$ cat src/rtl/matrix_result_unpacker.sv
// Purpose    : snapshots a 256-bit 4x4 math-unit result off the shared bus and
//              replays it to matrix memory as 16 sequential element writes.
// Latency    : first write presented the cycle after capture; done one cycle
//              after the 16th write is accepted.
// Backpressure: mem_ready low holds mem_wr_en/mem_addr/mem_wdata stable; a
//              capture arriving mid-transfer is dropped and flagged on overrun.
//
// Ports:
//   clk, reset (async, active-low)
//   capture, data_bus, base_addr   - result snapshot request from the bus
//   col_major                      - transpose-on-write select (COL_MAJOR_EN only)
//   mem_wr_en, mem_addr, mem_wdata, mem_ready - element write handshake
//   busy, done, overrun            - status (all registered)
//
// Optional build macro: COL_MAJOR_EN adds the col_major input. When it is
// sampled high with capture, write k carries element (row=k%4, col=k/4), so
// memory receives the transpose of the bus result.
module matrix_result_unpacker #(
    parameter int ELEM_W = 16,
    parameter int ADDR_W = 8
) (
    input  logic                 clk,
    input  logic                 reset,
    input  logic                 capture,
    input  logic [16*ELEM_W-1:0] data_bus,
    input  logic [ADDR_W-1:0]    base_addr,
`ifdef COL_MAJOR_EN
    input  logic                 col_major,
`endif
    output logic                 mem_wr_en,
    output logic [ADDR_W-1:0]    mem_addr,
    output logic [ELEM_W-1:0]    mem_wdata,
    input  logic                 mem_ready,
    output logic                 busy,
    output logic                 done,
    output logic                 overrun
);

    localparam int BUS_W = 16 * ELEM_W;

    typedef enum logic [1:0] {
        IDLE = 2'd0,
        SEND = 2'd1,
        DONE = 2'd2
    } state_t;

    state_t             state_q;
    state_t             state_d;
    logic [BUS_W-1:0]   res_q;
    logic [ADDR_W-1:0]  base_q;
    logic [3:0]         idx_q;
    logic [3:0]         idx_d;
    logic               cm_q;

    logic               load;
    logic [3:0]         idx_inc;
    logic [3:0]         sel_elem;
    logic [ELEM_W-1:0]  next_elem;

    logic               wr_en_d;
    logic [ADDR_W-1:0]  addr_d;
    logic [ELEM_W-1:0]  wdata_d;
    logic               busy_d;
    logic               done_d;
    logic               overrun_d;

    // Map write order k to the flat element position row*4+col.
    // Row-major: position = k. Column-major: row=k%4, col=k/4, so the two
    // 2-bit halves of k swap.
    function automatic logic [3:0] elem_of(input logic [3:0] k, input logic cm);
        elem_of = cm ? {k[1:0], k[3:2]} : k;
    endfunction

    // A capture is honoured whenever no transfer is in flight; DONE counts as
    // free so back-to-back results do not lose a cycle.
    assign load      = capture && ((state_q == IDLE) || (state_q == DONE));
    assign idx_inc   = idx_q + 4'd1;
    assign sel_elem  = elem_of(idx_inc, cm_q);
    assign next_elem = res_q[sel_elem*ELEM_W +: ELEM_W];

    // ------------------------------------------------------------------
    // State register and registered outputs
    // ------------------------------------------------------------------
    always_ff @(posedge clk or negedge reset) begin
        if (!reset) begin
            state_q   <= IDLE;
            idx_q     <= 4'd0;
            mem_wr_en <= 1'b0;
            mem_addr  <= '0;
            mem_wdata <= '0;
            busy      <= 1'b0;
            done      <= 1'b0;
            overrun   <= 1'b0;
        end else begin
            state_q   <= state_d;
            idx_q     <= idx_d;
            mem_wr_en <= wr_en_d;
            mem_addr  <= addr_d;
            mem_wdata <= wdata_d;
            busy      <= busy_d;
            done      <= done_d;
            overrun   <= overrun_d;
        end
    end

    // Snapshot storage: contents are irrelevant until the first capture, so
    // it carries no reset.
    always_ff @(posedge clk) begin
        if (load) begin
            res_q  <= data_bus;
            base_q <= base_addr;
        end
    end

`ifdef COL_MAJOR_EN
    always_ff @(posedge clk) begin
        if (load) begin
            cm_q <= col_major;
        end
    end
`else
    assign cm_q = 1'b0;
`endif

    // ------------------------------------------------------------------
    // Next-state and next-output logic
    // ------------------------------------------------------------------
    always_comb begin
        state_d   = state_q;
        idx_d     = idx_q;
        wr_en_d   = mem_wr_en;
        addr_d    = mem_addr;
        wdata_d   = mem_wdata;
        busy_d    = busy;
        done_d    = 1'b0;
        overrun_d = 1'b0;

        case (state_q)
            IDLE, DONE: begin
                if (load) begin
                    // Element 0 is at position 0 in either order, so the
                    // first write comes straight from the bus.
                    state_d = SEND;
                    idx_d   = 4'd0;
                    wr_en_d = 1'b1;
                    addr_d  = base_addr;
                    wdata_d = data_bus[ELEM_W-1:0];
                    busy_d  = 1'b1;
                end else begin
                    state_d = IDLE;
                    wr_en_d = 1'b0;
                    addr_d  = '0;
                    wdata_d = '0;
                    busy_d  = 1'b0;
                end
            end

            SEND: begin
                busy_d    = 1'b1;
                overrun_d = capture;
                if (mem_ready) begin
                    if (idx_q == 4'd15) begin
                        state_d = DONE;
                        wr_en_d = 1'b0;
                        addr_d  = '0;
                        wdata_d = '0;
                        done_d  = 1'b1;
                    end else begin
                        // Address wraps naturally in ADDR_W bits.
                        idx_d   = idx_inc;
                        addr_d  = base_q + ADDR_W'(idx_inc);
                        wdata_d = next_elem;
                    end
                end
            end

            default: begin
                state_d = IDLE;
                wr_en_d = 1'b0;
                addr_d  = '0;
                wdata_d = '0;
                busy_d  = 1'b0;
            end
        endcase
    end

endmodule
$ cat config.mk
export PLATFORM = asap7
export DESIGN_NAME = matrix_result_unpacker
export DESIGN_NICKNAME = d
export VERILOG_FILES = /design/src/rtl/matrix_result_unpacker.sv
export SDC_FILE = /design/constraint.sdc
export NUM_CORES = 1
export LEC_CHECK = 0
export BUFFER_PORTS_ARGS = -buffer_cell BUFx2_ASAP7_75t_R
export CORE_ASPECT_RATIO = 0.5
export CORE_UTILIZATION = 45
export CORNER = TC
export DETAILED_ROUTE_END_ITERATION = 8
export GPL_TIMING_DRIVEN = 0
export PLACE_DENSITY = 0.75
export SETUP_SLACK_MARGIN = 15.0
export SLEW_MARGIN = 15
export SYNTH_ARGS = -nofsm -noshare
export SYNTH_HDL_FRONTEND = slang
export SYNTH_SLANG_ARGS = --single-unit
$ cat constraint.sdc
# times in ps, capacitances in fF
create_clock -name clk -period 835 [get_ports clk]
set_input_delay 83.5 -clock clk [delete_from_list [all_inputs] [get_ports clk]]
set_output_delay 83.5 -clock clk [all_outputs]
set_load 5 [all_outputs]
* After elaboration in Yosys (flattened, before gate mapping)
Index checks and enable logic that the tools add are counted.
** Word-level totals
- Bits in registers :: 298
- Latch bits :: 0
- Memory bits (writable) :: 0
- Bits in read-only memories :: 0
- Bits of input ports :: 268
- Word-level logic and storage cells :: 52
- Memories :: 0
** Cells by class
- Add/subtract/negate cells :: 2
- Multiply operators :: 0
- Divide/modulo/power cells :: 0
- Order comparisons :: 0
- Eq/ne operators :: 7
- Shifts and indexed selects :: 1
- Muxes and demuxes :: 25
- Bitwise logic cells :: 0
- Reductions and logical operators :: 7
** Operator list (count)
- $shiftx A256 B9 Y16 :: 1
- $mux W16 :: 3
- $pmux W16 S2 :: 1
- $mux W8 :: 3
- $pmux W8 S2 :: 1
- $mux W4 :: 3
- $add A8 B4 Y8 :: 1
- $mux W1 :: 8
- $ne A2 B2 Y1 const B :: 4
- $pmux W4 S2 :: 1
- $add A4 B1 Y4 const B :: 1
- $eq A4 B4 Y1 const B :: 1
- $mux W2 :: 2
- $pmux W1 S2 :: 2
- $pmux W2 S2 :: 1
- $reduce_and A4 Y1 :: 1
- $eq A2 B1 Y1 const B :: 1
- $eq A2 B2 Y1 const B :: 1
- $logic_not A2 Y1 :: 1
- $reduce_and A2 Y1 :: 1
- $reduce_bool A2 Y1 :: 1
- $reduce_or A2 Y1 :: 1
- $logic_and A1 B1 Y1 :: 1
- $logic_or A1 B1 Y1 :: 1

* Depth between registers and ports, before layout
Gate-level depths: netlist of the first run.
- Depth after elaboration :: 5
- Depth in mapped cells :: 9
- Depth with buffers taken out :: 6

* Worst setup path after synthesis of the first run
No wires, ideal clock.
- Path kind :: flip-flop to flip-flop
- Start :: reg idx_q[1]
- End :: reg mem_wdata[9]
- Setup time :: 28.5 ps
- Arrival :: 295.4 ps
- Path slack :: 511.1 ps
- Stages on the path, launching flop included :: 9
- Buffers on the path :: 3
- Period minus slack after synthesis :: 323.9 ps
- Path through :: DFFASRHQNx1 -> BUFx12f -> BUFx12f -> BUFx12f -> OA22x2 -> AO32x1 -> OA211x2 -> OA33x2 -> AOI22x1
** On the way
- Longest elaborated chain between the ends :: 5
** Ends and longest elaborated chain
- start, declared :: RTL line 51 : logic [3:0] idx_q;
- start signal, assigned :: RTL line 96 : idx_q <= idx_d;
- $add A4 B1 Y4 :: RTL line 77 : assign idx_inc = idx_q + 4'd1;
- $shiftx A256 B9 Y16 :: RTL line 79 : assign next_elem = res_q[sel_elem*ELEM_W +: ELEM_W];
- $mux W16 (*) :: RTL line 162 : if (idx_q == 4'd15) begin
- $mux W16 (*) :: RTL line 161 : if (mem_ready) begin
- $pmux W16 S2 (*) :: RTL line 138 : case (state_q)
- end signal, assigned :: RTL line 99 : mem_wdata <= wdata_d;
- end, declared :: RTL line 32 : output logic [ELEM_W-1:0] mem_wdata,
Mark *: on every way between the ends. The rest lies on a longest branch, timed or not. The select of a mux whose other input is x is not followed.
A chain may end at the register's enable or synchronous reset.

* Final worst setup path of the first run
- Start :: reg idx_q[1]
- End :: reg mem_wdata[7]
Same word-level chain as after synthesis.

==> impl_metrics.toml, run 1 <==
[run_status]
status = "complete, no violations"

[floorplan]
die_w_um = 31.1
io_pins = 296
core_um2 = 416
initial_utilization_pct = 45.9
rows = 53
dieHeight_um = 16.6
die_area_um2 = 516

[placement]
dpl_worst_slack_ps = 481
dpl-instance-area_um2 = 218
gp_congestion = 0.613
portBuffers = 294
dpl.hpwl_um = 4330

[route]
drt-total-wl_um = 5470
firstDrtPassIters = 4
drc = 0
viasPerCell = 7.95
vias = 15126
first_iter_violations = 387
wl_m3_um = 2440
wl_m2_um = 1910
wl_m4_um = 714
ant_nets = 0
avgRoutedWirePerCell_um = 2.88

[pwr]
switching_power_w = 0.000796
power.internal_w = 0.00149
swShare_pct = 34.8
p_per_area_nw_per_um2 = 10200
p_comb_share_pct = 46.4
power.leakage_nw = 179
max-vdd-ir-drop_v = 0.00312
pwr-share-seq_pct = 40.3
clkPwrFrac_pct = 13.3

[clock_tree]
clk_latency_ps = 88
tritoncts = "built"
ctsResizeCount = 0
cts_setup_buffers = 0
cts_sinks = 290
clkSlewWorstSetupHoldPaths_ps = 20
ctsRootBufferMaster = "BUFx8"
clk_path_buf_depth = 3
cts_max_level = 1
cts_inserted_buffers = 16
hold_buffers = 0

[yosys]
synth_flop_cell = "DFFHQNx1"
ys_types = 40
yosysSeqAreaShare_pct = 45.8
syn_area_per_cell_um2 = 0.135
ys_ff_latch = 290
netlist_area_um2 = 191
async_flop_share_pct = 11.4
synth_warnings = 1
synthCells = 1415

[sta]
tightest_slew_ps = 157
finalCriticalPeriod_ps = 374
max_freq_ghz = 2.68
rsz0062_at_grt = "no"
fin_crit_sh_pct = 44.8
skew_ps = 8.39
setup_viol = 0
setup_tns_ps = 0
final-max-slew-violation-count = 0
worst_slack_ps = 461
max_slew_margin_pct = 50.9
hold_violations = 0

[critical_path]
startpoint_type = "flip-flop"
reg2reg_slack_ps = 461
end_kind = "flip-flop"
crit_type = "reg -> reg"
critical_path.top_delay_family = "compound AO/OA/AOI/OAI gates"
worst_ep_required_time_ps = 914
cp_slowest_stage_delay_ps = 91
cp.depth = 8
crit_slowest_cell = "DFFASRHQNx1"
path_cells = "BUFx12f, NAND2x2, BUFx2, BUFx3, OAI22x1, AO32x1, AO221x1, OA21x2"
path_max_fanout = 10
rr_worst_depth = 8
r2r-start = "idx_q[1]$_DFFE_PN0P_"
crit_buf_inv = 3
cp.arrival_ps = 453
rr_endpoint = "mem_wdata[7]$_DFFE_PN0P_"

[global_routing]
m3_usage_pct = 23.5
grt_start_max_net_pins = 34
grt_pass1_vias = 13656
grt.busiest_layer = "M2"
grt_pass1_wl_um = 7800
grt_use_m4_pct = 4.03
track_usage_pct = 12.4
gr-total-overflow = 0
gr-usage-m2_pct = 28.1

[final_layout]
layout-drive-gt1-share_pct = 33.9
multiInputGateArea_um2 = 88.5
area_growth_pct = 17.5
num-fill-cells = 2179
n_antenna_cell = 0
num-nets-final = 2027
final_area_um2 = 224
regArea_um2 = 87.5

[hold_path]
hold_start = "data_bus[174]"
holdPathStages = 2
min_to = "res_q[174]$_DFFE_PP_"
worst_hold_path_type = "in -> reg"

[flow_run]
cap_violations = 0
-- metal layers --
layer,vias up,share of wire [%]
M1,5516,-
M2,8019,35
M3,1260,45
M4,329,13
M5,2,7.3
M6,0,0.037
M7,-,0
-- cells in the mapped netlist, types with 2 or more instances --
cell type	instances	area (µm²)
OR2x2	12	1.05
OAI22x1	20	2.92
INVx2	2	0.117
AND3x1	94	8.22
OA211x2	38	4.43
BUFx2	98	7.14
DFFASRHQNx1	33	12.5
AO222x2	5	0.875
BUFx12f	3	0.787
OAI21x1	7	0.816
BUFx6f	4	0.583
INVx1	106	4.64
AO221x1	22	3.21
AO22x1	22	2.89
AND2x2	18	1.57
AOI22x1	12	1.75
XNOR2x1	3	0.525
AO31x2	2	0.467
NOR2x1	184	16.1
OR3x1	10	0.875
BUFx4f	2	0.233
NAND2x1	32	2.80
BUFx3	15	1.31
AOI211x1	5	0.875
DFFHQNx1	257	74.9
AO21x1	306	26.8
OA22x2	20	2.92
OA21x2	45	4.59
XNOR2x2	8	1.28
AOI21x1	5	0.583
AO32x1	13	1.52
OR4x1	4	0.408
-- power by group through the flow --
| stage | combinational [W] | clock (W) | sequential, W |
|---|---|---|---|
| after CTS | 0.00105 | 0.000302 | 0.000923 |
| after global placement | 0.00104 | 0 | 0.000936 |
| final | 0.00106 | 0.000303 | 0.000923 |
| after global routing | 0.00110 | 0.000313 | 0.000931 |
| after floorplan | 0.000861 | 0 | 0.000921 |
| after detailed placement | 0.00104 | 0 | 0.000937 |
-- worst register-to-register path, stage delays in order (launching register included) --
cell,delay (ps)
DFFASRHQNx1,91
BUFx12f,35
NAND2x2,28
BUFx2,41
BUFx3,46
OAI22x1,30
AO32x1,40
AO221x1,35
OA21x2,20
-- registers in the layout (all words and copies together), names as in the netlist --
signal / flops
state_q: 2
base_q: 8
overrun: 1
mem_wdata: 16
idx_q: 4
done: 1
res_q: 249
mem_addr: 8
busy: 1
-- worst max path at each step --
stage / start / end / slack (ps)
final: idx_q[1]$_DFFE_PN0P_ / mem_wdata[7]$_DFFE_PN0P_ / 461
after global routing: idx_q[1]$_DFFE_PN0P_ / mem_wdata[7]$_DFFE_PN0P_ / 456
after CTS: idx_q[1]$_DFFE_PN0P_ / mem_wdata[7]$_DFFE_PN0P_ / 478
after detailed placement: idx_q[1]$_DFFE_PN0P_ / mem_wdata[8]$_DFFE_PN0P_ / 481
after global placement: idx_q[1]$_DFFE_PN0P_ / mem_wdata[8]$_DFFE_PN0P_ / 483
after floorplan: idx_q[1]$_DFFE_PN0P_ / mem_wdata[9]$_DFFE_PN0P_ / 511
-- cell usage in the layout, fill, tap and decap left out, types with 22 or more instances in the layout --
cell type,instances
NAND2x1,32
NOR2x1,184
AO221x1,22
OA211x2,38
DFFASRHQNx1,33
AO21x1,306
DFFHQNx1,257
AND3x1,94
TIEHIx1,33
AO22x1,22
OA21x2,45
BUFx2,393
INVx1,106
-- cell type report --
class / instances / area share [%]
clock buffer: 25 / 2.76
inverter: 109 / 2.15
timing repair buffer: 294 / 9.56
sequential: 290 / 39.0
buffer: 122 / 4.49
multi-input combinational: 893 / 39.5
tap: 133 / 1.73
clock inverter: 3 / 0.234
tie: 33 / 0.644
-- cells by family (layout without fill, tap and decap cells) --
group	count (synthesis)	count (layout)	synth area share [%]
AOI/OAI and AO/OA	523	523	28.7
other	1	33	0.0229
and+or+nand+nor	358	358	16.6
xor gates and xnor gates	12	12	1.03
DFF	290	290	45.8
buffers and inverters	231	553	7.80
-- through the flow --
stage | hold WS (ps) | utilization (%) | power (W) | std cells
after global routing | 11.4 | 54.0 | 0.00234 | 1902
after global placement | 57.3 | 52.3 | 0.00197 | 1874
final | 15.4 | 54.0 | 0.00229 | 1902
after CTS | 14.7 | 54.0 | 0.00227 | 1902
after floorplan | 55.2 | - | 0.00178 | 1447
after detailed placement | 58.3 | 52.3 | 0.00198 | 1874
Note: power is estimated with default switching activity, not from simulation.
==> run 2, diff against run 1 <==
==> constraint.sdc (replaced) <==
# times in ps, capacitances in fF
create_clock -name clk -period 380 [get_ports clk]
set_input_delay 38 -clock clk [delete_from_list [all_inputs] [get_ports clk]]
set_output_delay 38 -clock clk [all_outputs]
set_load 5 [all_outputs]
==> run 2 against run 1 <==
The run now ends with negative hold slack unresolved. Count of clock-buffer cells in the layout stayed put. First-iteration DRC count is 1.3% higher. Critical endpoint is now mem_wdata[8]$_DFFE_PN0P_. Sequential share of layout area is 5.2 points lower. Power is 120% higher. Hold slack worse by 17 ps. Core utilization is 8.3 points higher. Critical path depth stayed put.
==> impl_metrics.toml, run 2 (synthesis results as in run 1) <==
[run_status]
status = "complete, but fails checks"
violations = "negative hold slack"

[sta]
max_freq_ghz = 2.76
fin_crit_sh_pct = 95.4
rsz0062_at_grt = "no"
hold_ws_ps = -1.15
setup_tns_ps = 0
worst_slack_ps = 17.4
max_slew_margin_pct = 49.7
tightest_slew_ps = 161
final-max-slew-violation-count = 0
setup_viol = 0
finalCriticalPeriod_ps = 363
hold_violations = 1
skew_ps = 9.56

[floorplan]
core_um2 = 416
die_w_um = 31.1
dieHeight_um = 16.6
die_area_um2 = 516
rows = 53
initial_utilization_pct = 45.9
io_pins = 296

[route]
first_iter_violations = 392
firstDrtPassIters = 4
drc = 0
avgRoutedWirePerCell_um = 2.55
drt-total-wl_um = 6060
viasPerCell = 7.37
vias = 17484
ant_nets = 0

[placement]
portBuffers = 294
gp_congestion = 0.613
dpl-instance-area_um2 = 218
dpl_worst_slack_ps = 26.2
dpl.hpwl_um = 4330

[critical_path]
critical_path.top_delay_family = "compound AO/OA/AOI/OAI gates"
cp_slowest_stage_delay_ps = 73
crit_slowest_cell = "DFFASRHQNx1"
worst_ep_required_time_ps = 463
crit_type = "reg -> reg"
rr_worst_depth = 8
crit_top_cell = "BUFx3"
end_kind = "flip-flop"
path_cells = "BUFx3, INVx3, BUFx3, OAI22x1, OR4x1, AO32x1, AO221x1, OA21x2"
cp.arrival_ps = 445
path_max_fanout = 10
cp.depth = 8
startpoint_type = "flip-flop"
crit_buf_inv = 3

[pwr]
max-vdd-ir-drop_v = 0.00694
p_per_area_nw_per_um2 = 19900
power.leakage_nw = 211

[global_routing]
grt_pass1_wl_um = 8550
grt_pass1_vias = 15879
gr-total-overflow = 0
grt_start_max_net_pins = 34
track_usage_pct = 13.4

[clock_tree]
clk_path_buf_depth = 3
cts_max_level = 1
ctsRootBufferMaster = "BUFx8"
clk_latency_ps = 88
ctsResizeCount = 0
clkSlewWorstSetupHoldPaths_ps = 21
cts_sinks = 290
cts_inserted_buffers = 16
tritoncts = "built"

[final_layout]
regMostFlops = "res_q"
final_common_cell = "BUFx2"
num-nets-final = 2498
reg_top3 = "res_q: 249 flops, mem_wdata: 16 flops"
layout-drive-gt1-share_pct = 47.8
largest_reg_flops = 249
n_antenna_cell = 0
area_growth_pct = 35.5
layout_common_cells = "BUFx2 (861), AO21x1 (306), DFFHQNx1 (257)"
final_util_pct = 62.2
num-fill-cells = 1994
final_area_um2 = 259

[flow_run]
cap_violations = 0

[hold_path]
holdPathStages = 4
worst_hold_path_type = "in -> reg"
==> run 2: area by class of cell <==
class | count | area (µm²) | area share [%]
Buffer | 122 | 10.1 | 3.89
Clock buffer | 25 | 6.20 | 2.40
Clock inverter | 3 | 0.525 | 0.203
Inverter | 109 | 4.83 | 1.87
Multi-Input combinational cell | 893 | 88.5 | 34.2
Sequential cell | 290 | 87.5 | 33.8
Tap cell | 133 | 3.88 | 1.50
Tie cell | 33 | 1.44 | 0.558
Timing Repair Buffer | 765 | 55.8 | 21.6
==> run 2: layer usage <==
metal	GRT usage, %	up-vias	wire length, µm
M1	-	6458	-
M2	29.8	9094	1980
M3	26.9	1556	2860
M4	3.92	372	825
M5	4.74	4	395
M6	0	0	0
M7	0	-	0
==> run 2: final timing paths <==
kind	startpoint	endpoint	slack (ps)
min in group asynchronous	reset	mem_addr[6]$_DFFE_PN0P_	1
worst min-delay path	mem_ready	idx_q[3]$_DFFE_PN0P_	-1
max in group asynchronous	reset	mem_wdata[0]$_DFFE_PN0P_	330
worst max register to register	idx_q[2]$_DFFE_PN0P_	mem_wdata[8]$_DFFE_PN0P_	17
worst max-delay path	idx_q[2]$_DFFE_PN0P_	mem_wdata[8]$_DFFE_PN0P_	17
worst min register to register	mem_wdata[9]$_DFFE_PN0P_	mem_wdata[9]$_DFFE_PN0P_	57
==> run 2: worst reg2reg max path: stages (launching register included) <==
cell and delay, ps:
DFFASRHQNx1 73, BUFx3 42, INVx3 31, BUFx3 44, OAI22x1 25, OR4x1 47, AO32x1 38, AO221x1 36
OA21x2 22
==> run 2: where the power goes <==
part / internal (W) / switching, W / leakage [nW] / total (W)
registers: 0.00173 / 0.000296 / 64.6 / 0.00203
logic: 0.00127 / 0.00118 / 137 / 0.00245
clock network: 0.000344 / 0.000325 / 9.85 / 0.000668
==> run 2: metrics by stage <==
stage,std cells,power [W]
6_report,2373,0.00515
4_1_cts,2283,0.00506
2_1_floorplan,1447,0.00392
5_1_grt,2373,0.00525
3_3_place_gp,1874,0.00434
3_5_place_dp,1874,0.00435
==> run 2: what timing repair did <==
item / in CTS / in global routing
endpoints found under the hold margin: 308 / 81
setup buffers: 0 / 3
hold buffers: 381 / 87
setup endpoints to repair: 0 / 11
